===== src/rtl/reg_file_mp.sv =====
// Dual-write, dual-read register file with a swept clear engine.
// Ports: RA/RB->Bus_A/Bus_B reads, RW*/Bus_W*/reg_write* writes, clear_req/busy/ready.
module reg_file_mp #(
  parameter int DATA_W   = 32,
  parameter int ADDR_W   = 5,
  parameter bit ZERO_REG = 1'b1,
  parameter bit BYPASS   = 1'b1
) (
  input  logic              clk,
  input  logic              rst_n,
  input  logic [ADDR_W-1:0] RA,
  input  logic [ADDR_W-1:0] RB,
  output logic [DATA_W-1:0] Bus_A,
  output logic [DATA_W-1:0] Bus_B,
  input  logic [ADDR_W-1:0] RW0,
  input  logic [ADDR_W-1:0] RW1,
  input  logic [DATA_W-1:0] Bus_W0,
  input  logic [DATA_W-1:0] Bus_W1,
  input  logic              reg_write0,
  input  logic              reg_write1,
  input  logic              clear_req,
  output logic              busy,
  output logic              ready
);

  localparam int DEPTH = 1 << ADDR_W;

  localparam logic [0:0] IDLE  = 1'b0;
  localparam logic [0:0] CLEAR = 1'b1;

  logic [0:0]        state_q, state_d;
  logic [ADDR_W-1:0] cnt_q, cnt_d;
  logic [DATA_W-1:0] mem_q [DEPTH];

  logic we0, we1;
  logic [DATA_W-1:0] rd_a, rd_b;

  assign busy  = (state_q == CLEAR);
  assign ready = ~busy;

  // Reset parks the FSM in CLEAR so the array is swept after every reset.
  always_ff @(posedge clk or negedge rst_n) begin
    if (!rst_n) begin
      state_q <= CLEAR;
      cnt_q   <= '0;
    end else begin
      state_q <= state_d;
      cnt_q   <= cnt_d;
    end
  end

  always_comb begin
    state_d = state_q;
    cnt_d   = cnt_q;
    unique case (state_q)
      IDLE: begin
        if (clear_req) begin
          state_d = CLEAR;
          cnt_d   = '0;
        end
      end
      CLEAR: begin
        cnt_d = cnt_q + 1'b1;
        if (cnt_q == '1) state_d = IDLE;
      end
      default: state_d = IDLE;
    endcase
  end

  // Port 0 is dropped on an address collision so port 1 wins outright.
  always_comb begin
    we0 = ready & reg_write0;
    we1 = ready & reg_write1;
    if (ZERO_REG && RW0 == '0) we0 = 1'b0;
    if (ZERO_REG && RW1 == '0) we1 = 1'b0;
    if (we1 && RW1 == RW0) we0 = 1'b0;
  end

  // Storage has no reset; the sweep is the only zeroing path.
  always_ff @(posedge clk) begin
    if (rst_n) begin
      if (busy) begin
        mem_q[cnt_q] <= '0;
      end else begin
        if (we0) mem_q[RW0] <= Bus_W0;
        if (we1) mem_q[RW1] <= Bus_W1;
      end
    end
  end

  always_comb begin
    rd_a = mem_q[RA];
    rd_b = mem_q[RB];
    if (BYPASS) begin
      if (we0 && RW0 == RA) rd_a = Bus_W0;
      if (we1 && RW1 == RA) rd_a = Bus_W1;
      if (we0 && RW0 == RB) rd_b = Bus_W0;
      if (we1 && RW1 == RB) rd_b = Bus_W1;
    end
    if (busy || (ZERO_REG && RA == '0)) rd_a = '0;
    if (busy || (ZERO_REG && RB == '0)) rd_b = '0;
  end

  assign Bus_A = rd_a;
  assign Bus_B = rd_b;

endmodule


===== config.mk =====
export PLATFORM = asap7
export DESIGN_NAME = reg_file_mp
export DESIGN_NICKNAME = d
export VERILOG_FILES = /design/src/rtl/reg_file_mp.sv
export SDC_FILE = /design/constraint.sdc
export NUM_CORES = 2
export LEC_CHECK = 0
export BUFFER_PORTS_ARGS = -buffer_cell BUFx2_ASAP7_75t_R
export CAP_MARGIN = 40
export CORE_UTILIZATION = 50
export CORNER = WC
export CTS_CLUSTER_SIZE = 10
export DETAILED_ROUTE_END_ITERATION = 16
export PLACE_DENSITY = 0.7
export SYNTH_ARGS = -nofsm -noshare
export SYNTH_HDL_FRONTEND = slang
export SYNTH_SLANG_ARGS = --single-unit

===== constraint.sdc =====
# times in ps, capacitances in fF
create_clock -name clk -period 1775 [get_ports clk]
set_input_delay 177.5 -clock clk [delete_from_list [all_inputs] [get_ports clk]]
set_output_delay 177.5 -clock clk [all_outputs]
set_load 1 [all_outputs]

* After elaboration in Yosys (flattened, before gate mapping)
Memory sizes are Yosys's and may differ from the RTL's. Cells that the tools add are included. W data, S select, Z words.
Word-level totals: flip-flop bits (word level) 6, output and inout port bits 66, memories kept 1, word-level logic and storage cells 54, RAM bits 1024
Cells by class: multiplexer cells 28, add/sub/neg operators 1, bitwise operators 3, reduce and logical (&&, ||, !) cells 12, eq/ne operators 7
Memory list:
- mem_q | depth 32, width 32, rd ports 2, clocked after Yosys merged registers in 0, write ports 2, line 33 | logic [DATA_W-1:0] mem_q [DEPTH];
Operators by type and width (count):
- $mux W32 | 7
- $reduce_or A32 Y1 | 1
- $eq A5 B5 Y1 | 5
- $logic_not A5 Y1 | 4
- $mux W1 | 17
- $mux W5 | 2
- $pmux W5 S2 | 1
- $add A5 B1 Y5 const B | 1
- $eq A5 B5 Y1 const B | 1
- $logic_and A1 B1 Y1 | 5
- $and A1 B1 Y1 | 2
- $logic_or A1 B1 Y1 | 2
- $ne A2 B2 Y1 const B | 1
- $pmux W1 S2 | 1
- $not A1 Y1 | 1

* Depth between registers and ports, before layout
depth in word-level cells 11, gate-level depth with buffers 12

* Least setup slack after synthesis
Ideal clock, no wire load.
kind input to output, from input RW0[3], to output Bus_B[10], slack 921.2 ps, arrival 676.3 ps, buffers on the path 4, stages 11, required time 1597.5 ps, path through BUFx2 -> XOR2x2 -> OR5x1 -> BUFx3 -> OA211x2 -> NAND2x1 -> NAND2x1 -> BUFx2 -> OR3x1 -> AO32x1 -> BUFx2
Between the ends: word-level cells in the longest chain between the ends 7, elaborated cells between the ends (all ways) 10
Ends and longest elaborated chain:
- from (decl) | line 15 | input logic [ADDR_W-1:0] RW0,
- $logic_not A5 Y1 or $eq A5 B5 Y1 (tied branches) | line 74, 76
- $mux W1 or $logic_and A1 B1 Y1 (tied branches) | line 74, 76
- $mux W1 | line 76 | if (we1 && RW1 == RW0) we0 = 1'b0;
- $logic_and A1 B1 Y1 (*) | line 97 | if (we0 && RW0 == RB) rd_b = Bus_W0;
- $mux W32 (*) | line 97
- $mux W32 (*) | line 98 | if (we1 && RW1 == RB) rd_b = Bus_W1;
- $mux W32 (*) | line 101 | if (busy || (ZERO_REG && RB == '0)) rd_b = '0;
- to (decl) | line 14 | output logic [DATA_W-1:0] Bus_B,
Every way passes the cells marked *; elsewhere a longest branch is shown, timed or not.

* Final worst setup path
from register state_q, in the netlist busy, to output Bus_A[31]
Between the ends: word-level cells in the longest chain between the ends 9, elaborated cells between the ends (all ways) 13
Ends and longest elaborated chain:
- from (decl) | line 31 | logic [0:0] state_q, state_d;
- from (signal assigned) | line 47 | state_q <= state_d;
- $not A1 Y1
- $and A1 B1 Y1 | line 73 | we1 = ready & reg_write1;
- $mux W1 | line 75 | if (ZERO_REG && RW1 == '0) we1 = 1'b0;
- $logic_and A1 B1 Y1 | line 76
- $mux W1 | line 76
- $logic_and A1 B1 Y1 | line 95 | if (we0 && RW0 == RA) rd_a = Bus_W0;
- $mux W32 | line 95
- $mux W32 | line 96 | if (we1 && RW1 == RA) rd_a = Bus_W1;
- $mux W32 (*) | line 100 | if (busy || (ZERO_REG && RA == '0)) rd_a = '0;
- to (decl) | line 13 | output logic [DATA_W-1:0] Bus_A,
Marked as above.

==> impl_metrics.tcl <==
set metrics [dict create \
    ys_async_sr_fraction 0.00583 \
    start_util 0.503 \
    drtIter0Drc 2711 \
    routed_via_density 9.78 \
    syn_inst 10100 \
    relSlewSlack -0.200 \
    diodes 0 \
    grt_pass1_wl_mm 49.8 \
    rrSetupSlack_ps 634 \
    finalNetCount 9456 \
    wl_mm 35.7 \
    clockBufferDepth 3 \
    vias 95900 \
    grt_max_degree 99 \
    cp_max_fo 33 \
    setup.worst_path.end_class "output port" \
    grt_overflow 0 \
    cellLeakagePower_nw 13600 \
    seqPwrFrac 0.412 \
    chipHeight_um 49.0 \
    power.share.clock 0.231 \
    synth.avg_cell_area_um2 0.110 \
    grt_pass1_vias 80200 \
    yosysWarningCount 1 \
    rows 173 \
    worstPathRequired_ps 1598 \
    fill_cells 11200 \
    violations "max-slew violations" \
    fmax_ghz 0.754 \
    hold_ws_ps 43.4 \
    rsz0062_at_grt "false" \
    synth_area_um2 1100 \
    cts_setup_buffers 0 \
    clk_pin_slew_ps 18 \
    post-route-util 0.507 \
    synth-main-ff-cell "DFFHQNx1" \
    status "finished, violations left" \
    grtUsageTotal 0.170 \
    timing.final.crit_share 0.747 \
    internal_power_mw 2.18 \
    cts-htree-levels 3 \
    avgRoutedWirePerCell_um 3.64 \
    layout_common_cells "1676 x AO21x1, 1337 x NAND2x1, 1048 x OA211x2, 1024 x DFFHQNx1, 812 x NOR2x1" \
    die_x_um 49.0 \
    route.detailed.drc 0 \
    drive_gt1_frac 0.243 \
    core_um2 2190 \
    ant_nets 0 \
    place.gp.congestion 0.675 \
    power_mw 3.14 \
    period_needed_ps 1326 \
    final_common_cell "AO21x1" \
    cts_buffers 112 \
    vdd_drop_max_mv 1.29 \
    cts_root_buf "BUFx16f" \
    pwr_density_cell_nw_per_um2 2830 \
    cts_num_sinks 1030 \
    cts_resized 0 \
    hold_buffers 0 \
    dr.pass1.iters 5 \
    io_buffers 154 \
    fin_tns_setup_ps 0 \
    cts_tree "built" \
    final_hold_viol_count 0 \
    dp_hpwl_mm 21.8 \
    ys_ff_latch 1030 \
    worst_slew_pin_slew_ps 384 \
    setup_viol 0 \
    hold_path.class "in -> async" \
    sw_frac_of_total 0.301 \
    die_area_um2 2400 \
    cp-start-kind "register" \
    finalMaxSlewViolations 52 \
    path_class "reg -> out" \
    clock_latency_ps 145 \
    synth_cell_type_count 33 \
    critPathArrivalTime_ps 1148 \
    synth_seq_area_share 0.273 \
    pwr-share-comb 0.357 \
    io_pins 155 \
    power.switching_uw 945 \
    fin_area_um2 1110 \
    cap_violations 0 \
    syn2layout_area_growth_pct 0.709 \
    rr_worst_depth 9 \
    postPlaceCellArea_um2 1060 \
    finClkSkew_ps 15.3 \
]
## critical path, cell delays in order (launching register included)
cell,delay (ps)
DFFASRHQNx1,170
AND2x2,92
NAND2x1,92
OA211x2,79
AND4x1,45
BUFx2,132
NOR3x1,111
BUFx2,114
AO222x2,103
BUFx2,39
## cell families (layout without fill, tap and decap cells)
kind of cell / count (synthesis) / in the layout / synth area share
AND/OR/NAND/NOR: 3724 / 3724 / 0.296
AO/OA/AOI/OAI: 3497 / 3497 / 0.324
buffers and inverters: 1779 / 1088 / 0.103
flip-flops: 1030 / 1030 / 0.273
XOR/XNOR: 27 / 27 / 0.00393
other: 1 / 6 / 0.0000397
## cells in the mapped netlist (64+ instances only)
master | instances | share of area
INVx1 | 604 | 0.024
OA211x2 | 1048 | 0.11
OR2x2 | 100 | 0.0079
AOI21x1 | 109 | 0.012
NAND2x1 | 1337 | 0.11
AND3x1 | 777 | 0.062
OA21x2 | 481 | 0.045
DFFHQNx1 | 1024 | 0.27
AO21x1 | 1687 | 0.13
AOI211x1 | 64 | 0.010
NOR2x1 | 812 | 0.064
OR3x1 | 591 | 0.047
BUFx2 | 1116 | 0.074
AND2x2 | 84 | 0.0067
## power groups by stage
stage	Sequential, mW	Clock, mW	Combinational [mW]
finish	1.30	0.727	1.12
global route	1.31	0.743	1.16
CTS	1.29	0.723	1.10
detailed placement	1.31	0	1.10
global placement	1.30	0	1.09
floorplan	1.28	0	1.00
## state kept, by name, indices dropped and copies added (netlist names)
register and count:
busy 1, cnt_q 5, mem_q 1024
## path summary, 6_finish.rpt
path / startpoint / end
max in group asynchronous: rst_n / busy
min in group clk: clear_req / busy
worst max register to register: busy / mem_q[10][4]
worst min register to register: mem_q[8][30] / mem_q[8][30]
worst min-delay path: rst_n / cnt_q[4]
worst max-delay path: busy / Bus_A[31]
## metrics by stage
stage,worst slack (ps),instances
after floorplan,921,10100
after global placement,623,9684
after detailed placement,609,9685
after CTS,491,9804
after global routing,438,9805
final,449,9805
## final cells by class
| class | count | area (µm²) | share of cell area |
|---|---|---|---|
| timing repair buffer | 365 | 31.8 | 0.0287 |
| sequential | 1030 | 301 | 0.271 |
| inverter | 604 | 26.8 | 0.0241 |
| clock inverter | 2 | 0.758 | 0.000682 |
| clock buffer | 117 | 49.4 | 0.0445 |
| tie | 6 | 0.262 | 0.000236 |
| tap | 433 | 12.6 | 0.0114 |
| multi-input combinational | 7248 | 688 | 0.620 |
## per-layer routing
metal  vias up  GRT usage  wire length (µm)
M7           -    0.00125                32
M6          12    0.00219                73
M5          44     0.0435              1470
M4         974     0.0560              6450
M3        9867      0.335             16500
M2       51800      0.394             11100
M1       33200          -                 -
Power figures use the tool's default switching activity.
